Note: the PDK is modified. The flow below ran on IHP SG13G2 with a modified .lib file, in which the cells' delays, pin capacitances and power were randomly rescaled. The results are therefore not those of the original IHP SG13G2. The other PDK files (.lef, .gds, wire RC) are unchanged.

## src/rtl/fetch_epoch_filter.sv

```systemverilog
// rtl/fetch_epoch_filter.sv - epoch-based slot filter with a 2-entry skid FIFO toward the ibuffer
module fetch_epoch_filter #(
    parameter int INSTR_PER_FETCH = 4,
    parameter int ILEN            = 32,
    parameter int PLEN            = 32,
    parameter int FTQ_ID_W        = 3,
    parameter int EPOCH_W         = 3,
    parameter int CNT_W           = 16
) (
    input  logic                                clk_i,
    input  logic                                rst_i,
    input  logic                                flush_i,
    input  logic                                fetch_valid_i,
    output logic                                fetch_ready_o,
    input  logic [INSTR_PER_FETCH*ILEN-1:0]     fetch_instrs_i,
    input  logic [PLEN-1:0]                     fetch_pc_i,
    input  logic [INSTR_PER_FETCH-1:0]          fetch_slot_valid_i,
    input  logic [INSTR_PER_FETCH*PLEN-1:0]     fetch_pred_npc_i,
    input  logic [INSTR_PER_FETCH*FTQ_ID_W-1:0] fetch_ftq_id_i,
    input  logic [INSTR_PER_FETCH*EPOCH_W-1:0]  fetch_epoch_i,
    output logic                                fe_valid_o,
    input  logic                                fe_ready_i,
    output logic [INSTR_PER_FETCH*ILEN-1:0]     fe_instrs_o,
    output logic [PLEN-1:0]                     fe_pc_o,
    output logic [INSTR_PER_FETCH-1:0]          fe_slot_valid_o,
    output logic [INSTR_PER_FETCH*PLEN-1:0]     fe_pred_npc_o,
    output logic [INSTR_PER_FETCH*FTQ_ID_W-1:0] fe_ftq_id_o,
    output logic [INSTR_PER_FETCH*EPOCH_W-1:0]  fe_fetch_epoch_o,
    output logic [EPOCH_W-1:0]                  cur_epoch_o,
    output logic [CNT_W-1:0]                    drop_cnt_o
);
    localparam int IW   = INSTR_PER_FETCH * ILEN;
    localparam int NW   = INSTR_PER_FETCH * PLEN;
    localparam int FW   = INSTR_PER_FETCH * FTQ_ID_W;
    localparam int EW   = INSTR_PER_FETCH * EPOCH_W;
    localparam int PC_W = $clog2(3 * INSTR_PER_FETCH + 1);

    logic [EPOCH_W-1:0]         cur_epoch_q;
    logic [CNT_W-1:0]           drop_cnt_q;
    logic [1:0]                 count_q;
    logic                       wr_ptr_q;
    logic                       rd_ptr_q;
    logic [IW-1:0]              instrs_q     [2];
    logic [PLEN-1:0]            pc_q         [2];
    logic [INSTR_PER_FETCH-1:0] slot_valid_q [2];
    logic [NW-1:0]              pred_npc_q   [2];
    logic [FW-1:0]              ftq_id_q     [2];
    logic [EW-1:0]              epoch_q      [2];

    logic [INSTR_PER_FETCH-1:0] survive;
    logic                       acc;
    logic                       push;
    logic                       pop;
    logic [PC_W-1:0]            inc;
    logic [CNT_W:0]             cnt_sum;

    function automatic logic [PC_W-1:0] popcnt(input logic [INSTR_PER_FETCH-1:0] v);
        logic [PC_W-1:0] n;
        n = '0;
        for (int k = 0; k < INSTR_PER_FETCH; k++) begin
            n = n + PC_W'(v[k]);
        end
        return n;
    endfunction

    // Slots survive only if tagged with the epoch in force before any same-cycle flush.
    always_comb begin
        survive = '0;
        for (int k = 0; k < INSTR_PER_FETCH; k++) begin
            survive[k] = fetch_slot_valid_i[k] &&
                         (fetch_epoch_i[k*EPOCH_W +: EPOCH_W] == cur_epoch_q);
        end
    end

    assign fetch_ready_o = (count_q != 2'd2);
    assign fe_valid_o    = (count_q != 2'd0);
    assign acc           = fetch_valid_i & fetch_ready_o;
    assign push          = acc & (|survive) & ~flush_i;
    assign pop           = fe_valid_o & fe_ready_i & ~flush_i;

    // A flush discards the incoming packet and everything still buffered.
    always_comb begin
        inc = '0;
        if (flush_i) begin
            if (acc) begin
                inc = popcnt(fetch_slot_valid_i);
            end
            if (count_q != 2'd0) begin
                inc = inc + popcnt(slot_valid_q[rd_ptr_q]);
            end
            if (count_q == 2'd2) begin
                inc = inc + popcnt(slot_valid_q[~rd_ptr_q]);
            end
        end else if (acc) begin
            inc = popcnt(fetch_slot_valid_i & ~survive);
        end
    end

    assign cnt_sum = {1'b0, drop_cnt_q} + (CNT_W+1)'(inc);

    always_ff @(posedge clk_i) begin
        if (rst_i) begin
            cur_epoch_q <= '0;
            drop_cnt_q  <= '0;
            count_q     <= '0;
            wr_ptr_q    <= 1'b0;
            rd_ptr_q    <= 1'b0;
        end else begin
            drop_cnt_q <= cnt_sum[CNT_W] ? {CNT_W{1'b1}} : cnt_sum[CNT_W-1:0];
            if (flush_i) begin
                cur_epoch_q <= cur_epoch_q + 1'b1;
                count_q     <= '0;
                wr_ptr_q    <= 1'b0;
                rd_ptr_q    <= 1'b0;
            end else begin
                if (push) begin
                    wr_ptr_q <= ~wr_ptr_q;
                end
                if (pop) begin
                    rd_ptr_q <= ~rd_ptr_q;
                end
                count_q <= count_q + {1'b0, push} - {1'b0, pop};
            end
        end
    end

    always_ff @(posedge clk_i) begin
        if (push) begin
            instrs_q[wr_ptr_q]     <= fetch_instrs_i;
            pc_q[wr_ptr_q]         <= fetch_pc_i;
            slot_valid_q[wr_ptr_q] <= survive;
            pred_npc_q[wr_ptr_q]   <= fetch_pred_npc_i;
            ftq_id_q[wr_ptr_q]     <= fetch_ftq_id_i;
            epoch_q[wr_ptr_q]      <= fetch_epoch_i;
        end
    end

    assign fe_instrs_o      = instrs_q[rd_ptr_q];
    assign fe_pc_o          = pc_q[rd_ptr_q];
    assign fe_slot_valid_o  = slot_valid_q[rd_ptr_q];
    assign fe_pred_npc_o    = pred_npc_q[rd_ptr_q];
    assign fe_ftq_id_o      = ftq_id_q[rd_ptr_q];
    assign fe_fetch_epoch_o = epoch_q[rd_ptr_q];
    assign cur_epoch_o      = cur_epoch_q;
    assign drop_cnt_o       = drop_cnt_q;
endmodule
```

## config.mk

```make
export PLATFORM = ihp-sg13g2
export DESIGN_NAME = fetch_epoch_filter
export DESIGN_NICKNAME = d
export VERILOG_FILES = /design/src/rtl/fetch_epoch_filter.sv
export SDC_FILE = /design/constraint.sdc
export NUM_CORES = 1
export LEC_CHECK = 0
export ABC_AREA = 1
export BUFFER_PORTS_ARGS = -buffer_cell sg13g2_buf_2
export CORE_UTILIZATION = 55
export DETAILED_ROUTE_END_ITERATION = 10
export LIB_FILES = /design/modified/sg13g2_stdcell_typ_1p20V_25C.lib
export PLACE_DENSITY = 0.86
export SYNTH_ARGS = -nofsm -noshare
export SYNTH_HDL_FRONTEND = slang
export SYNTH_SLANG_ARGS = --single-unit
```

## constraint.sdc

```tcl
create_clock -name clk_i -period 3.06 [get_ports clk_i]
set_input_delay 0.306 -clock clk_i [delete_from_list [all_inputs] [get_ports clk_i]]
set_output_delay 0.306 -clock clk_i [all_outputs]
set_load 0.01 [all_outputs]
```

## ihp-sg13g2_excerpts/config.mk

```make
# Some lines of ihp-sg13g2/config.mk
# A value set with ?= is a default, which the design's own settings replace.
export DONT_USE_CELLS += \
sg13g2_lgcp_1 \
sg13g2_sighold \
sg13g2_slgcp_1 \
sg13g2_dfrbp_2
export IO_PLACER_V ?= Metal2
export IO_PLACER_H ?= Metal3
export CORE_MARGIN ?= 17.5
export PLACE_DENSITY ?= 0.65
export MIN_ROUTING_LAYER    ?= Metal2
export MAX_ROUTING_LAYER    ?= Metal5
```

## ihp-sg13g2_excerpts/tech.lef

```lef
# Some lines of ihp-sg13g2/lef/sg13g2_tech.lef
LAYER Metal2
  TYPE ROUTING ;
  DIRECTION VERTICAL ;
  PITCH 0.48 ;
  WIDTH 0.20 ;
END Metal2
LAYER Metal3
  TYPE ROUTING ;
  DIRECTION HORIZONTAL ;
  PITCH 0.42 ;
  WIDTH 0.20 ;
END Metal3
LAYER Metal4
  TYPE ROUTING ;
  DIRECTION VERTICAL ;
  PITCH 0.48 ;
  WIDTH 0.20 ;
END Metal4
LAYER Metal5
  TYPE ROUTING ;
  DIRECTION HORIZONTAL ;
  PITCH 0.42 ;
  WIDTH 0.20 ;
END Metal5
# Some lines of ihp-sg13g2/lef/sg13g2_stdcell.lef
SITE CoreSite
  CLASS CORE ;
  SIZE 0.48 BY 3.78 ;
END CoreSite
```

## ihp-sg13g2_excerpts/setRC.tcl

```tcl
# Some lines of ihp-sg13g2/setRC.tcl
# Resistance in kohm and capacitance in pF, per um of wire. Final timing uses extracted values instead.
set_layer_rc -layer Metal2 -resistance 2.53519E-03 -capacitance 1.69121E-04
set_layer_rc -layer Metal3 -resistance 1.54329E-03 -capacitance 1.82832E-04
set_layer_rc -layer Metal4 -resistance 6.31424E-04 -capacitance 1.66454E-04
set_layer_rc -layer Metal5 -resistance 6.84051E-04 -capacitance 8.57431E-05
set_wire_rc -signal -resistance 2.07259E-03 -capacitance 1.73072E-04
set_wire_rc -clock -resistance 2.48603E-03 -capacitance 1.44812E-04
```

## ihp-sg13g2_excerpts/modified/cells.lib

```liberty
/* modified .lib (not the original values) */
/* Excerpt of the modified library that the flow read. It holds, for a selection of cell families,
   the type with the most instances after synthesis of the first run. Some cells of the worst setup
   path after synthesis of the first run are included. Some of that path's arcs have their delay
   table, with only the index points near the path's slews and loads. Where several tables fit an
   arc's edges, the slowest sets its delay; tables that set no delay on this path are left out. The
   other tables are samples, cut to their first index points. Everything else is left out. */
/* /design/modified/sg13g2_stdcell_typ_1p20V_25C.lib (modified) */
library (sg13g2_stdcell_typ_1p20V_25C) {
  delay_model : table_lookup;
  capacitive_load_unit (1,pf);
  leakage_power_unit : "1pW";
  time_unit : "1ns";
  voltage_unit : "1V";
  nom_voltage : 1.2;
  power_lut_template (POWER_7x7ds1) {
    variable_1 : input_transition_time;
    variable_2 : total_output_net_capacitance;
  }
  lu_table_template (TIMING_DELAY_7x7ds1) {
    variable_1 : input_net_transition;
    variable_2 : total_output_net_capacitance;
  }
  power_lut_template (passive_POWER_7x1ds1) {
    variable_1 : input_transition_time;
  }
  cell (sg13g2_a21oi_1) {
    area : 9.072;
    cell_leakage_power : 172.86;
    pin (Y) {
      direction : "output";
      function : "!((A1*A2)+B1)";
      timing () {
        related_pin : "A1";
        timing_sense : negative_unate;
        timing_type : combinational;
        cell_rise (TIMING_DELAY_7x7ds1) {
          index_1 ("0.0186, 0.0966");
          index_2 ("0.001, 0.0234");
          values ( \
            "0.041281, 0.157259", \
            "0.0639301, 0.185823" \
          );
        }
      }
      internal_power () {
        related_pin : "B1";
        rise_power (POWER_7x7ds1) {
          index_1 ("0.0186, 0.0966, 0.174");
          index_2 ("0.001, 0.0234, 0.039");
          values ( \
            "0.00158744, 0.00190417, 0.00187495", \
            "0.00154536, 0.00172801, 0.00176201", \
            "0.00165437, 0.00167382, 0.00171594" \
          );
        }
      }
    }
    pin (A1) {
      direction : "input";
      capacitance : 0.00289336;
    }
    pin (A2) {
      direction : "input";
      capacitance : 0.00292751;
    }
    pin (B1) {
      direction : "input";
      capacitance : 0.00276316;
    }
  }
  cell (sg13g2_and2_1) {
    area : 9.072;
    cell_leakage_power : 170.636;
    pin (X) {
      direction : "output";
      function : "(A*B)";
      timing () {
        related_pin : "A";
        timing_sense : positive_unate;
        timing_type : combinational;
        cell_rise (TIMING_DELAY_7x7ds1) {
          index_1 ("0.0186, 0.0966, 0.174");
          index_2 ("0.001, 0.0234, 0.039");
          values ( \
            "0.0464082, 0.0945574, 0.125149", \
            "0.068941, 0.117772, 0.14831", \
            "0.0837277, 0.133136, 0.163834" \
          );
        }
      }
    }
    pin (A) {
      direction : "input";
      capacitance : 0.00172894;
    }
    pin (B) {
      direction : "input";
      capacitance : 0.00172456;
    }
  }
  cell (sg13g2_buf_1) {
    area : 7.2576;
    cell_leakage_power : 103.698;
    pin (X) {
      direction : "output";
      function : "A";
    }
    pin (A) {
      direction : "input";
      capacitance : 0.00219549;
    }
  }
  cell (sg13g2_buf_8) {
    area : 23.5872;
    pin (X) {
      direction : "output";
      function : "A";
      timing () {
        related_pin : "A";
        timing_sense : positive_unate;
        timing_type : combinational;
        cell_rise (TIMING_DELAY_7x7ds1) {
          index_1 ("0.0966, 0.174, 0.3294");
          index_2 ("0.001, 0.1872");
          values ( \
            "0.0946153, 0.169372", \
            "0.119459, 0.196199", \
            "0.155382, 0.23663" \
          );
        }
      }
    }
    pin (A) {
      direction : "input";
      capacitance : 0.00830881;
    }
  }
  cell (sg13g2_dfrbpq_1) {
    area : 48.9888;
    cell_leakage_power : 382.887;
    pin (Q) {
      direction : "output";
      function : "IQ";
      timing () {
        related_pin : "CLK";
        timing_sense : non_unate;
        timing_type : rising_edge;
        cell_fall (TIMING_DELAY_7x7ds1) {
          index_1 ("0.0186, 0.0966");
          index_2 ("0.001, 0.0234, 0.039");
          values ( \
            "0.134228, 0.181933, 0.212046", \
            "0.166948, 0.214762, 0.244995" \
          );
        }
      }
    }
    pin (CLK) {
      direction : "input";
      capacitance : 0.00246502;
      internal_power () {
        rise_power (passive_POWER_7x1ds1) {
          index_1 ("0.0186, 0.0966");
          values ( \
            "0.00607574, 0.00586328" \
          );
        }
      }
    }
    pin (D) {
      direction : "input";
      capacitance : 0.00126346;
    }
    pin (RESET_B) {
      direction : "input";
      capacitance : 0.00452713;
    }
    ff (IQ,IQN) {
      clear : "RESET_B'";
      clocked_on : "CLK";
      next_state : "D";
    }
  }
  cell (sg13g2_inv_1) {
    area : 5.4432;
    cell_leakage_power : 60.4831;
    pin (Y) {
      direction : "output";
      function : "!(A)";
      timing () {
        related_pin : "A";
        timing_sense : negative_unate;
        timing_type : combinational;
        cell_rise (TIMING_DELAY_7x7ds1) {
          index_1 ("0.0186, 0.0966");
          index_2 ("0.001, 0.0234, 0.039");
          values ( \
            "0.0176856, 0.0730113, 0.110198", \
            "0.0342567, 0.109546, 0.148214" \
          );
        }
      }
    }
    pin (A) {
      direction : "input";
      capacitance : 0.00209324;
    }
  }
  cell (sg13g2_mux2_1) {
    area : 18.144;
    cell_leakage_power : 187.218;
    pin (X) {
      direction : "output";
      function : "(!S*A0)+(S*A1)";
      timing () {
        related_pin : "A0";
        timing_sense : positive_unate;
        timing_type : combinational;
        cell_rise (TIMING_DELAY_7x7ds1) {
          index_1 ("0.0186, 0.0966");
          index_2 ("0.001, 0.0234");
          values ( \
            "0.0443246, 0.0839456", \
            "0.0642493, 0.104057" \
          );
        }
      }
      internal_power () {
        related_pin : "S";
        rise_power (POWER_7x7ds1) {
          index_1 ("0.0186, 0.0966");
          index_2 ("0.001, 0.0234, 0.039");
          values ( \
            "0.00580913, 0.00605272, 0.00607032", \
            "0.00575068, 0.00598191, 0.00601928" \
          );
        }
      }
    }
    pin (A0) {
      direction : "input";
      capacitance : 0.00258591;
    }
    pin (A1) {
      direction : "input";
      capacitance : 0.00268269;
    }
    pin (S) {
      direction : "input";
      capacitance : 0.00469679;
    }
  }
  cell (sg13g2_nand2_1) {
    area : 7.2576;
    cell_leakage_power : 100.745;
    pin (Y) {
      direction : "output";
      function : "!(A*B)";
    }
    pin (A) {
      direction : "input";
      capacitance : 0.00210673;
    }
    pin (B) {
      direction : "input";
      capacitance : 0.00217403;
    }
  }
  cell (sg13g2_nand3_1) {
    area : 9.072;
    pin (Y) {
      direction : "output";
      function : "!(A*B*C)";
      timing () {
        related_pin : "A";
        timing_sense : negative_unate;
        timing_type : combinational;
        cell_fall (TIMING_DELAY_7x7ds1) {
          index_1 ("0.0186, 0.0966");
          index_2 ("0.001, 0.0234");
          values ( \
            "0.0408545, 0.167626", \
            "0.0645612, 0.201885" \
          );
        }
      }
    }
    pin (A) {
      direction : "input";
      capacitance : 0.00210223;
    }
    pin (B) {
      direction : "input";
      capacitance : 0.00219693;
    }
    pin (C) {
      direction : "input";
      capacitance : 0.00217479;
    }
  }
  cell (sg13g2_nor2_1) {
    area : 7.2576;
    cell_leakage_power : 81.265;
    pin (Y) {
      direction : "output";
      function : "!(A+B)";
    }
    pin (A) {
      direction : "input";
      capacitance : 0.00255417;
    }
    pin (B) {
      direction : "input";
      capacitance : 0.00245201;
    }
  }
  cell (sg13g2_nor2b_2) {
    area : 12.7008;
    pin (Y) {
      direction : "output";
      function : "!(A+!B_N)";
      timing () {
        related_pin : "B_N";
        timing_sense : positive_unate;
        timing_type : combinational;
        cell_rise (TIMING_DELAY_7x7ds1) {
          index_1 ("0.0186, 0.0966");
          index_2 ("0.001, 0.0468, 0.078");
          values ( \
            "0.0542045, 0.147648, 0.209608", \
            "0.080443, 0.173968, 0.236125" \
          );
        }
      }
    }
    pin (A) {
      direction : "input";
      capacitance : 0.00476419;
    }
    pin (B_N) {
      direction : "input";
      capacitance : 0.00225159;
    }
  }
  cell (sg13g2_o21ai_1) {
    area : 9.072;
    cell_leakage_power : 182.362;
    pin (Y) {
      direction : "output";
      function : "!((A1+A2)*B1)";
      timing () {
        related_pin : "A1";
        timing_sense : negative_unate;
        timing_type : combinational;
        cell_rise (TIMING_DELAY_7x7ds1) {
          index_1 ("0.0186, 0.0966");
          index_2 ("0.001, 0.0234");
          values ( \
            "0.046789, 0.156539", \
            "0.0667438, 0.179222" \
          );
        }
      }
    }
    pin (A1) {
      direction : "input";
      capacitance : 0.0028321;
    }
    pin (A2) {
      direction : "input";
      capacitance : 0.0028061;
    }
    pin (B1) {
      direction : "input";
      capacitance : 0.00269609;
    }
  }
  cell (sg13g2_tiehi) {
    area : 7.2576;
    cell_leakage_power : 57.4854;
    pin (L_HI) {
      direction : "output";
      function : "1";
    }
  }
  cell (sg13g2_xnor2_1) {
    area : 14.5152;
    cell_leakage_power : 194.767;
    pin (Y) {
      direction : "output";
      function : "!(A^B)";
      timing () {
        related_pin : "B";
        timing_sense : positive_unate;
        timing_type : combinational;
        when : "A";
        cell_rise (TIMING_DELAY_7x7ds1) {
          index_1 ("0.0186, 0.0966, 0.174");
          index_2 ("0.001, 0.0234");
          values ( \
            "0.0428853, 0.0849845", \
            "0.0632085, 0.106257", \
            "0.0766578, 0.12027" \
          );
        }
      }
      timing () {
        related_pin : "B";
        timing_sense : non_unate;
        timing_type : combinational;
        cell_rise (TIMING_DELAY_7x7ds1) {
          index_1 ("0.0186, 0.0966, 0.174");
          index_2 ("0.001, 0.0234");
          values ( \
            "0.0296982, 0.113532", \
            "0.0475266, 0.13622", \
            "0.0587079, 0.157813" \
          );
        }
      }
    }
    pin (A) {
      direction : "input";
      capacitance : 0.00573423;
    }
    pin (B) {
      direction : "input";
      capacitance : 0.00519008;
    }
  }
}
```

Results with the modified .lib:
; ---- Word-level counts from Yosys, hierarchy flattened
; Memory sizes are Yosys's and may differ from the RTL's. A register that Yosys moved wholly into a read port is not among the register bits.
; Cells that the tools add are included.
; Widths: inputs -> output; s select.
[totals]
elab_cells = 74
output_inout_bits = 337
mem_count = 6
ram_bits = 632
reg_bits = 23
[op_classes]
n_eq_ne = 6
addsub = 18
bitwise = 10
muxes = 22
n_reduce_logical = 7
[mem_list]
columns = memory, words, width, rd, rd_clocked_by_memory_dff, write_ports, line
row1 = instrs_q, 2, 128, 1, 1, 1, 43  ; logic [IW-1:0] instrs_q [2];
row2 = pred_npc_q, 2, 128, 1, 1, 1, 46  ; logic [NW-1:0] pred_npc_q [2];
row3 = pc_q, 2, 32, 1, 1, 1, 44  ; logic [PLEN-1:0] pc_q [2];
row4 = epoch_q, 2, 12, 1, 1, 1, 48  ; logic [EW-1:0] epoch_q [2];
row5 = ftq_id_q, 2, 12, 1, 1, 1, 47  ; logic [FW-1:0] ftq_id_q [2];
row6 = slot_valid_q, 2, 4, 2, 1, 1, 45  ; logic [INSTR_PER_FETCH-1:0] slot_valid_q [2];
[op_table]
columns = cell, n
row1 = $mux 4, 7
row2 = $add 16x4->17, 1
row3 = $add 3x1->4, 4
row4 = $mux 16, 1
row5 = $mux 1, 14
row6 = $add 2x1->3, 4
row7 = $eq 3x3->1, 4
row8 = $add 1x1->2, 4
row9 = $add 4x4->4, 2
row10 = $and 1x1->1, 5
row11 = $and 4x4->4, 1
row12 = $logic_and 1x1->1, 4
row13 = $not 4->4, 1
row14 = $reduce_or 4->1, 1
row15 = $add 3x1->3 const B, 1
row16 = $not 1->1, 3
row17 = $add 2x1->2, 1
row18 = $eq 2x2->1 const B, 1
row19 = $ne 2x2->1 const B, 1
row20 = $reduce_bool 2->1, 1
row21 = $reduce_or 2->1, 1
row22 = $sub 2x1->2, 1

; ---- Logic depth before layout (Yosys ltp)
; Gate-level depths: netlist of the first run.
[logic_depth]
word_depth = 13
ltp_mapped = 37

; ---- Worst setup path before layout of the first run
; Ideal clock, no wire load.
[synth_timing]
path_type = flip-flop to flip-flop
start = reg with a tool-made name
end = reg drop_cnt_q[8] (netlist: drop_cnt_o[8])
path_slack_ns = 0.803
required_ns = 2.958
path_stages_with_launch = 34
period_less_slack_ns = 2.257
arrival_ns = 2.155
cell_sequence = dfrbpq_1 > buf_8 > buf_16 > o21ai_1 > buf_2 > xnor2_1 > xnor2_1 > xnor2_1 > xnor2_1 > nor2_2 > nor3_2 > nor2_1 > xnor2_1 > nor2b_1 > o21ai_1 > inv_1 > nor2b_2 > nor2b_2 > nor3_2 > a21oi_2 > nor2_2 > xor2_1 > nor2b_2 > nor2b_2 > buf_8 > nor3_2 > nand3_1 > nor3_2 > nand3_1 > buf_4 > nor4_2 > buf_8 > nor2_2 > nor2_2
[synth_rtl]
columns = item, line
row1 = "end signal, assigned", 109  ; drop_cnt_q <= cnt_sum[CNT_W] ? {CNT_W{1'b1}} : cnt_sum[CNT_W-1:0];
row2 = "end, declared", 39  ; logic [CNT_W-1:0] drop_cnt_q;

; ---- Cells and area after synthesis of the first run, for the excerpt's cell types
[synth_cell_usage]
columns = cell_type, n, area_um2
row1 = nor2_1, 673, 4884.4
row2 = dfrbpq_1, 656, 32136.7
row3 = a21oi_1, 641, 5815.2
row4 = inv_1, 352, 1916.0
row5 = mux2_1, 315, 5715.4
row6 = buf_1, 186, 1349.9
row7 = xnor2_1, 22, 319.3
row8 = o21ai_1, 22, 199.6
row9 = nand2_1, 17, 123.4
row10 = nor2b_2, 5, 63.5
row11 = and2_1, 4, 36.3
row12 = nand3_1, 4, 36.3
row13 = buf_8, 3, 70.8
row14 = tiehi, 1, 7.3
row15 = other types (17), 97, 1157.5
row16 = all cells, 2998, 53831.4

; ---- Cell delays on the worst setup path before layout of the first run
; Ideal clock, no wire load.
[synth_path_start]
path_type = flip-flop to flip-flop
launch_clock_arrival_ns = 0.0000
[synth_arcs]
columns = cell_type, pins, edge_in_out, in_slew_ns, output_load_pF, cell_delay_ns
row1 = dfrbpq_1, CLK->Q, rise->fall, 0.0000, 0.0082, 0.1417
row2 = buf_8, A->X, fall->fall, 0.0305, 0.0204, 0.0763
row3 = buf_16, A->X, fall->fall, 0.0239, 0.0246, 0.0705
row4 = o21ai_1, A1->Y, fall->rise, 0.0210, 0.0026, 0.0552
row5 = buf_2, A->X, rise->rise, 0.0447, 0.0179, 0.0955
row6 = xnor2_1, A->Y, rise->rise, 0.0491, 0.0082, 0.0681
row7 = xnor2_1, B->Y, rise->rise, 0.0634, 0.0087, 0.0698
row8 = xnor2_1, A->Y, rise->rise, 0.0673, 0.0146, 0.0966
row9 = xnor2_1, B->Y, rise->rise, 0.0962, 0.0048, 0.0705
row10 = nor2_2, B->Y, rise->fall, 0.0543, 0.0069, 0.0264
row11 = nor3_2, C->Y, fall->rise, 0.0251, 0.0055, 0.0473
row12 = nor2_1, B->Y, rise->fall, 0.0515, 0.0052, 0.0293
row13 = [... 10 more ...], n/a, n/a, n/a, n/a, n/a
row14 = nor2b_2, B_N->Y, rise->rise, 0.0611, 0.0049, 0.0765
row15 = nor2b_2, A->Y, rise->fall, 0.0304, 0.0082, 0.0224
row16 = buf_8, A->X, fall->fall, 0.0212, 0.0147, 0.0698
row17 = nor3_2, C->Y, fall->rise, 0.0214, 0.0099, 0.0602
row18 = nand3_1, A->Y, rise->fall, 0.0682, 0.0097, 0.1078
row19 = nor3_2, C->Y, fall->rise, 0.1013, 0.0102, 0.0783
row20 = nand3_1, A->Y, rise->fall, 0.0763, 0.0034, 0.0730
row21 = buf_4, A->X, fall->fall, 0.0585, 0.0116, 0.0899
row22 = nor4_2, D->Y, fall->rise, 0.0257, 0.0135, 0.0968
row23 = buf_8, A->X, rise->rise, 0.1215, 0.0483, 0.1218
row24 = nor2_2, B->Y, rise->fall, 0.0418, 0.0046, 0.0213
row25 = nor2_2, B->Y, fall->rise, 0.0171, 0.0012, 0.0217
[synth_path_end]
arrival_ns = 2.1545
required_ns = 2.9577
path_slack_ns = 0.8032

Results with the modified .lib:
==> impl_metrics.yaml, run 1 <==
global_route:
  grt_usage_pct: 12.8
  grt_overflow: 0
  grt_max_degree: 17
  grt_pass1_vias: 25300
  antenna_found_initial: 0
  grt_pass1_wl_um: 182000
routing:
  drc: 0
  drt_first_iter_violations: 1531
  drtAntennaViolNets: 0
  routed_via_density: 5.44
  dr_total_vias: 24500
  drtPass1Iterations: 5
  wl_um: 122000
  wl_per_cell_um: 27.0
worst_setup_path:
  reg2regPathDepth: 31
  crit_chain: "buf_1, buf_1, buf_1, buf_1, buf_1, buf_1, buf_1, mux2_1, buf_2"
  cp.required_ns: 2.75
  critPathMaxStageDelay_ns: 0.28
  critPathCaptureType: "output port"
  critPathArrivalTime_ns: 2.41
  cpMostUsedCell: "buf_1"
  crit_cells: 9
  critPathTopFamily: "buffers and inverters"
  crit_type: "reg2out"
  path_max_fanout: 8
  crit_slowest_cell: "buf_1"
  startpoint_type: "register"
  cp_num_buf_inv: 8
placed_design:
  io_buffer_count: 657
  dpl-instance-area_sq_mm: 0.0651
  gp_congestion: 0.582
  hpwl_um: 94900
layout:
  layout.nets: 4812
  diodes: 0
  design_area_sq_mm: 0.0702
  final_common_cell: "nor2_1"
  layout-drive-gt1-share_pct: 18.4
  fill_cells: 3954
  area_delta_synth_final_pct: 30.4
  mostFrequentLayoutCells: "nor2_1 (673), buf_2 (670), dfrbpq_1 (656), tiehi (656), a21oi_1 (641)"
sta:
  max_slew_margin_pct: 89.0
  min_period_ns: 2.72
  max_slew.worst_pin.slew_ns: 0.275
  skew_ns: 0.0162
  fin_crit_sh_pct: 88.7
  rsz0062_at_grt: "false"
  fmax_mhz: 368
  setup-tns-final_ns: 0
  setup_viol: 0
  hold_violations: 0
  drv_fanout: 1
  drv_slew: 0
power:
  p_leak_nw: 2120
  ir_drop_mv: 3.57
  pwr_density_cell_mw_per_mm2: 275
clock_tree:
  htree_levels: 4
  cts_root_buffer: "buf_16"
  cts_hold_buffers: 0
  clkTransAtPathRegs_ns: 0.02
  cts_tree: "done"
  cts.path.max_buffers: 3
  cts_setup_buffers: 0
  clk_latency_ns: 0.35
  numCtsBuffers: 99
  cts-resized-gates: 0
  cts_sinks: 656
floorplan:
  die-width_um: 348
  well_tap_count: 0
  core-area_sq_mm: 0.0969
  io_pins: 658
  start_util_pct: 55.6
  die-area_sq_mm: 0.121
  rows: 82
  die_y_um: 348
yosys:
  yosysTopAreaCellShare_pct: 59.7
  synth_seq_cells: 656
  synth_area_leaders: "dfrbpq_1 (60%), a21oi_1 (11%), mux2_1 (11%), nor2_1 (9.1%), inv_1 (3.6%)"
  syn_inst: 2998
  seq_area_frac_synth_pct: 59.7
  synth_top_area_cell: "dfrbpq_1"
  syn-cell-area_sq_mm: 0.0538
  synth_cell_types: 31
  yosysWarnings: 1
  post_synth.cell_area_avg_sq_um: 18.0
outcome:
  violations: "fanout limit"
  status: "complete, but fails checks"
hold_path:
  min_path_cells: 3
  hold_class: "in2reg"
flow_run:
  drv_cap: 0
[stage by stage]
| step | setup WS (ns) | std cells | util [%] | hold slack [ns] | power [mW] |
|---|---|---|---|---|---|
| 3_3_place_gp | 0.444 | 4390 | 67.2 | 0.233 | 12.7 |
| 5_1_grt | 0.0932 | 4503 | 72.5 | 0.0240 | 20.3 |
| 4_1_cts | 0.275 | 4503 | 72.5 | 0.0518 | 19.4 |
| 2_1_floorplan | 0.803 | 3653 | - | 0.226 | 10.7 |
| 6_report | 0.345 | 4503 | 72.5 | 0.117 | 19.3 |
| 3_5_place_dp | 0.358 | 4390 | 67.2 | 0.235 | 12.9 |
[Yosys cell counts]
cell / n
nor2_1: 673
dfrbpq_1: 656
a21oi_1: 641
inv_1: 352
mux2_1: 315
buf_1: 186
nor2_2: 22
o21ai_1: 22
xnor2_1: 22
nand2_1: 17
xor2_1: 17
nor3_1: 14
nor2b_1: 12
nor3_2: 6
nor4_1: 6
nor2b_2: 5
and2_1: 4
nand3_1: 4
a21o_1: 3
a21oi_2: 3
buf_8: 3
buf_2: 2
buf_4: 2
inv_2: 2
nand2_2: 2
nand2b_1: 2
a22oi_1: 1
buf_16: 1
inv_4: 1
nor4_2: 1
tiehi: 1
[sequential cells by signal (all words and copies together), names as in the netlist, named ones only]
| register | flops |
|---|---|
| pred_npc_q | 256 |
| slot_valid_q | 8 |
| count_q | 2 |
| drop_cnt_o | 16 |
| cur_epoch_o | 3 |
| rd_ptr_q | 1 |
| instrs_q | 256 |
| ftq_id_q | 24 |
| wr_ptr_q | 1 |
| epoch_q | 24 |
| pc_q | 64 |
[kinds of logic (layout without fill, tap and decap cells)]
| logic type | Yosys count | after routing | synth area share, % |
|---|---|---|---|
| and+or+nand+nor | 768 | 768 | 10.9 |
| AOI/OAI and AO/OA | 670 | 670 | 11.3 |
| DFF | 656 | 656 | 59.7 |
| buffers and inverters | 549 | 1399 | 6.42 |
| muxes | 315 | 315 | 10.6 |
| xor gates and xnor gates | 39 | 39 | 1.05 |
| other | 1 | 656 | 0.0135 |
[where the power goes]
group          internal (mW)  switching (mW)
Sequential              8.08           0.735
Clock                   3.85            2.47
Combinational           1.63            2.57
[worst paths after layout]
path	startpoint	to	slack (ns)
worst max-delay path	register	fe_instrs_o[108]	0.34
worst min-delay path	fetch_pred_npc_i[123]	pred_npc_q[1][123]	0.12
worst max register to register	count_q[1]	drop_cnt_o[0]	0.49
worst min register to register	pred_npc_q[1][88]	pred_npc_q[1][88]	0.24
[cell type report]
type / instances / area [sq um] / area share [%]
tie cells: 656 / 4760 / 6.78
flip-flops and latches: 656 / 32100 / 45.8
multi-input cells: 1792 / 18200 / 26.0
clock buffers: 113 / 5130 / 7.30
repair buffers: 931 / 8020 / 11.4
inverters: 355 / 1940 / 2.76
[per-layer routing]
layer	vias to the layer above	routed length, um	GRT usage, %
Metal2	11300	65200	33.0
Metal3	657	49900	18.8
Metal5	-	39	0
Metal4	4	6410	0.912
Metal1	12600	-	-
[worst register-to-register path: cells and delay by family, from the launching register on]
family | cells | stage delay (ns)
xor+xnor | 4 | 0.36
compound gates | 2 | 0.12
flops | 1 | 0.15
simple gates | 20 | 1.42
buf+inv | 5 | 0.44
Power figures use the tool's default switching activity.
==> run 2, diff against run 1 <==
--- a/config.mk
+++ b/config.mk
@@ -7,7 +7,9 @@
 export LEC_CHECK = 0
 export ABC_AREA = 1
 export BUFFER_PORTS_ARGS = -buffer_cell sg13g2_buf_2
-export CORE_UTILIZATION = 55
+export CELL_PAD_IN_SITES_DETAIL_PLACEMENT = 1
+export CELL_PAD_IN_SITES_GLOBAL_PLACEMENT = 1
+export CORE_UTILIZATION = 44
 export DETAILED_ROUTE_END_ITERATION = 10
 export LIB_FILES = /design/modified/sg13g2_stdcell_typ_1p20V_25C.lib
 export PLACE_DENSITY = 0.86
Results with the modified .lib:
==> impl_metrics.yaml, run 2 (synthesis gave the netlist of run 1 again) <==
global_route:
  grt_pass1_vias: 26400
  antenna_found_initial: 0
  grt_pass1_wl_um: 201000
  grt_overflow: 0
  grt_max_degree: 17
  grt_usage_pct: 11.7
worst_setup_path:
  critPathTopFamily: "simple AND/OR/NAND/NOR gates"
  critPathCaptureType: "register"
  critPathMaxStageDelay_ns: 0.27
  crit_type: "reg2reg"
  path_max_fanout: 8
  cpMostUsedCell: "xnor2_1"
  r2r_slack_ns: 0.35
  startpoint_type: "register"
  cp.required_ns: 3.30
  critPathArrivalTime_ns: 2.95
  cp_num_buf_inv: 2
  reg2regPathDepth: 25
  reg2reg_to: "drop_cnt_o[7]"
  crit_slowest_cell: "nor4_2"
sta:
  drv_fanout: 1
  skew_ns: 0.0130
  max_slew_margin_pct: 87.6
  setup-tns-final_ns: 0
  drv_slew: 0
  fin_crit_sh_pct: 88.5
  rsz0062_at_grt: "false"
  max_slew.worst_pin.slew_ns: 0.312
  hold_violations: 0
  min_period_ns: 2.71
  setup_viol: 0
  fmax_mhz: 369
layout:
  area_delta_synth_final_pct: 30.7
  layout-drive-gt1-share_pct: 18.4
  layout.nets: 4827
  mostFrequentLayoutCells: "nor2_1 (673), buf_2 (669), dfrbpq_1 (656), tiehi (656), a21oi_1 (641)"
  diodes: 0
  top_regs: "instrs_q x256, pred_npc_q x256, pc_q x64"
  final_common_cell: "nor2_1"
  fill_cells: 8018
power:
  p_total_mw: 19.6
  ir_drop_mv: 3.72
  p_leak_nw: 3050
  pwr_density_cell_mw_per_mm2: 278
floorplan:
  core-area_sq_mm: 0.122
  well_tap_count: 0
  die-area_sq_mm: 0.148
  rows: 92
  die_y_um: 385
  die-width_um: 385
  start_util_pct: 44.3
  io_pins: 658
routing:
  drtAntennaViolNets: 0
  dr_total_vias: 24200
  routed_via_density: 5.35
  wl_metal4_um: 2340
  drt-metal2-wl_um: 73300
  wl_um: 135000
  drc: 0
  wl_per_cell_um: 29.9
  drt_first_iter_violations: 1115
  drtPass1Iterations: 5
  dr_wl_metal3_um: 59500
clock_tree:
  clkTransAtPathRegs_ns: 0.02
  numCtsBuffers: 99
  cts_hold_buffers: 0
  cts.path.max_buffers: 3
  clk_latency_ns: 0.34
  cts-resized-gates: 0
  cts_tree: "done"
  cts_setup_buffers: 0
  cts_root_buffer: "buf_16"
  cts_sinks: 656
  htree_levels: 4
hold_path:
  min_from: "rst_i"
  worstHoldEndpoint: "drop_cnt_o[13]"
  min_path_cells: 2
  hold_class: "in2reg"
outcome:
  status: "complete, but fails checks"
  violations: "fanout limit"
placed_design:
  hpwl_um: 107000
  io_buffer_count: 657
  gp_congestion: 0.605
flow_run:
  drv_cap: 0
-- run 2: worst max-delay path by stage --
| stage | end | start | depth (start not counted) | slack [ns] |
|---|---|---|---|---|
| 2_1_floorplan | drop_cnt_o[8] | register | 33 | 0.80 |
| 3_3_place_gp | drop_cnt_o[6] | fetch_slot_valid_i[1] | 30 | 0.39 |
| 3_5_place_dp | drop_cnt_o[8] | fetch_slot_valid_i[1] | 27 | 0.25 |
| 4_1_cts | fe_pred_npc_o[19] | register | 9 | 0.29 |
| 5_1_grt | fe_pred_npc_o[19] | register | 9 | 0.10 |
| 6_report | drop_cnt_o[7] | register | 25 | 0.35 |
-- run 2: stage by stage --
stage               area, sq um  cells  util (%)  setup WS, ns  hold WS (ns)
global placement          65200   4404      53.7         0.390         0.233
floorplan                 58600   3653         -         0.803         0.226
detailed placement        65200   4405      53.7         0.249         0.236
global route              70400   4518      57.9         0.102       0.00725
CTS                       70400   4518      57.9         0.291        0.0418
finish                    70400   4518      57.9         0.353         0.110
-- run 2: per-layer routing --
metal   share of wire (%)  GRT usage [%]
Metal2                 54           28.8
Metal3                 44           18.6
Metal4                1.7          0.243
Metal5             0.0052              0
-- run 2: area by class of cell --
cell class | instances | area, sq um | area share, %
Clock buffer | 113 | 5130 | 7.28
Inverter | 355 | 1940 | 2.76
Multi-Input combinational cell | 1792 | 18200 | 25.9
Sequential cell | 656 | 32100 | 45.7
Tie cell | 656 | 4760 | 6.77
Timing Repair Buffer | 946 | 8180 | 11.6
-- run 2: power breakdown --
| group | internal (mW) | switching, mW |
|---|---|---|
| sequential | 8.08 | 0.752 |
| clock | 3.85 | 2.55 |
| combinational | 1.64 | 2.68 |
| total | 13.6 | 5.98 |
==> run 3, diff against run 2 <==
--- a/config.mk
+++ b/config.mk
@@ -5,14 +5,13 @@
 export SDC_FILE = /design/constraint.sdc
 export NUM_CORES = 1
 export LEC_CHECK = 0
-export ABC_AREA = 1
 export BUFFER_PORTS_ARGS = -buffer_cell sg13g2_buf_2
 export CELL_PAD_IN_SITES_DETAIL_PLACEMENT = 1
 export CELL_PAD_IN_SITES_GLOBAL_PLACEMENT = 1
-export CORE_UTILIZATION = 44
+export CORE_UTILIZATION = 47
 export DETAILED_ROUTE_END_ITERATION = 10
 export LIB_FILES = /design/modified/sg13g2_stdcell_typ_1p20V_25C.lib
-export PLACE_DENSITY = 0.86
+export PLACE_DENSITY = 0.87
 export SYNTH_ARGS = -nofsm -noshare
 export SYNTH_HDL_FRONTEND = slang
 export SYNTH_SLANG_ARGS = --single-unit
Results with the modified .lib:
==> impl_metrics.yaml, run 3 <==
layout:
  design_area_sq_mm: 0.0697
  final_common_cell: "mux2_1"
  top_regs: "instrs_q x256, pred_npc_q x256, pc_q x64"
  layout-drive-gt1-share_pct: 22.9
  area_delta_synth_final_pct: 29.7
  diodes: 0
  mostFrequentLayoutCells: "mux2_1 (946), buf_2 (674), dfrbpq_1 (656), tiehi (656), buf_1 (160)"
  layout.nets: 3814
yosys:
  synth_top_area_cell: "dfrbpq_1"
  yosysTopAreaCellShare_pct: 59.8
  syn_inst: 2055
  seq_area_frac_synth_pct: 59.8
  synth_common_cells: "mux2_1 (946), dfrbpq_1 (656), buf_1 (137)"
  yosysMostFrequentCell: "mux2_1"
  syn-cell-area_sq_mm: 0.0537
  yosysWarnings: 1
  post_synth.cell_area_avg_sq_um: 26.1
  synth_cell_types: 33
  synth_seq_cells: 656
  synth_area_leaders: "dfrbpq_1 (60%), mux2_1 (32%), buf_1 (1.9%), xnor2_1 (0.76%), buf_8 (0.57%)"
  synth_flop_cell: "dfrbpq_1"
clock_tree:
  clkTransAtPathRegs_ns: 0.02
  htree_levels: 4
  cts_tree: "done"
  cts_setup_buffers: 0
  clk_latency_ns: 0.35
  cts_sinks: 656
  cts_root_buffer: "buf_16"
  numCtsBuffers: 99
  cts.path.max_buffers: 3
worst_setup_path:
  cpMostUsedCell: "buf_1"
  r2r_slack_ns: 0.53
  reg2regPathDepth: 17
  critPathTopFamily: "buffers and inverters"
  reg2reg_to: "drop_cnt_o[14]"
  crit_chain: "buf_1, buf_1, buf_1, buf_1, buf_1, buf_1, buf_1, mux2_1, buf_2"
  crit_slowest_cell: "buf_1"
  cp_num_buf_inv: 8
  critPathArrivalTime_ns: 2.27
  critPathCaptureType: "output port"
  cp.required_ns: 2.75
  startpoint_type: "register"
  critPathMaxStageDelay_ns: 0.25
  path_max_fanout: 8
  crit_type: "reg2out"
placed_design:
  gp_congestion: 0.619
  dpl-instance-area_sq_mm: 0.0643
  io_buffer_count: 657
  hpwl_um: 102000
sta:
  setup-tns-final_ns: 0
  max_slew_margin_pct: 81.0
  rsz0062_at_grt: "false"
  drv_slew: 0
  fmax_mhz: 389
  hold_violations: 0
  min_period_ns: 2.57
  setup_viol: 0
  skew_ns: 0.00740
  fin_crit_sh_pct: 84.1
  max_slew.worst_pin.slew_ns: 0.476
  drv_fanout: 1
outcome:
  status: "complete, but fails checks"
  violations: "fanout limit"
floorplan:
  start_util_pct: 47.3
  well_tap_count: 0
  rows: 89
  io_pins: 658
  die-width_um: 373
  die_y_um: 373
  die-area_sq_mm: 0.139
  core-area_sq_mm: 0.114
global_route:
  grt_overflow: 0
  antenna_found_initial: 0
  grt_pass1_wl_um: 187000
  grt_max_degree: 17
  grt_pass1_vias: 22300
  grt_usage_pct: 11.8
routing:
  top_layer: "Metal5"
  wl_um: 129000
  drtPass1Iterations: 5
  wl_per_cell_um: 36.9
  drc: 0
  wl_metal4_um: 2430
  routed_via_density: 5.75
  drtAntennaViolNets: 0
  drt-metal2-wl_um: 73100
  dr_total_vias: 20200
  drt_first_iter_violations: 1086
  dr_wl_metal3_um: 53600
power:
  pwr_density_cell_mw_per_mm2: 281
  ir_drop_mv: 11.0
  netSwitchingFraction_pct: 28.9
  p_sw_mw: 5.66
  pwr-share-seq_pct: 45.3
  comb_power_share_pct: 22.2
  p_leak_nw: 2750
  p_total_mw: 19.6
  clkPwrFrac_pct: 32.5
  intPower_mw: 13.9
hold_path:
  min_from: "rst_i"
  worstHoldEndpoint: "drop_cnt_o[8]"
  min_path_cells: 2
  hold_class: "in2reg"
flow_run:
  drv_cap: 0
[run 3: cell type report]
cell class	instances	area [sq um]
Fill cell	6560	43800
Sequential cell	656	32100
Inverter	13	78.0
Tie cell	656	4760
Timing Repair Buffer	854	7620
Multi-Input combinational cell	1213	20000
Clock buffer	113	5130
[run 3: per-layer routing]
| metal | vias up | track usage (%) |
|---|---|---|
| Metal4 | 11 | 0.238 |
| Metal3 | 327 | 17.7 |
| Metal5 | - | 0 |
| Metal1 | 10100 | - |
| Metal2 | 9707 | 30.5 |
[run 3: cells by family (layout without fill, tap and decap cells)]
kind of cell / after synthesis / in the layout / synth area share, %
buf+inv: 185 / 980 / 3.00
mux: 946 / 946 / 32.0
xor+xnor: 41 / 41 / 1.11
compound gates: 75 / 75 / 1.50
other cells: 1 / 656 / 0.0135
simple gates: 151 / 151 / 2.61
flops: 656 / 656 / 59.8
[run 3: worst max-delay path by stage]
| stage | startpoint | to | slack (ns) | depth (start not counted) |
|---|---|---|---|---|
| after floorplan | fetch_slot_valid_i[2] | drop_cnt_o[8] | 1.14 | 19 |
| after global placement | fetch_slot_valid_i[2] | drop_cnt_o[14] | 0.78 | 16 |
| after detailed placement | register | drop_cnt_o[14] | 0.61 | 17 |
| after CTS | register | fe_pred_npc_o[78] | 0.43 | 9 |
| after global routing | register | fe_pred_npc_o[78] | 0.26 | 9 |
| final | register | fe_instrs_o[115] | 0.49 | 9 |
[run 3: worst reg2reg max path: stages (launching register included)]
cell and delay [ns]:
dfrbpq_1 0.16, buf_1 0.16, nand2b_1 0.11, mux2_1 0.06, buf_1 0.14, nand4_1 0.28, nand4_1 0.09, and4_1 0.13
nand4_1 0.16, o21ai_1 0.09, nand4_1 0.17, nand4_1 0.09, o21ai_1 0.11, a21oi_2 0.12, buf_1 0.16, buf_1 0.17
nand3_1 0.09, a221oi_1 0.14
[run 3: power groups by stage]
stage	registers [mW]	clock network (mW)	logic (mW)
2_1_floorplan	8.56	0	2.21
4_1_cts	8.88	6.41	4.37
6_report	8.88	6.37	4.34
3_5_place_dp	8.90	0	4.26
5_1_grt	9.04	6.72	4.74
3_3_place_gp	8.76	0	4.16
[run 3: metrics by stage]
stage	std cells	hold slack (ns)	utilization [%]	setup slack [ns]
detailed placement	3376	0.231	56.6	0.614
floorplan	2710	0.224	-	1.14
global placement	3376	0.230	56.6	0.783
global route	3505	0.0250	61.4	0.260
finish	3505	0.0982	61.4	0.487
CTS	3505	0.000765	61.4	0.430
[run 3: what timing repair did]
item                      in CTS  in global routing
hold buffers                  16                  0
gates resized for setup        0                  0
hold endpoints to repair      20                  0
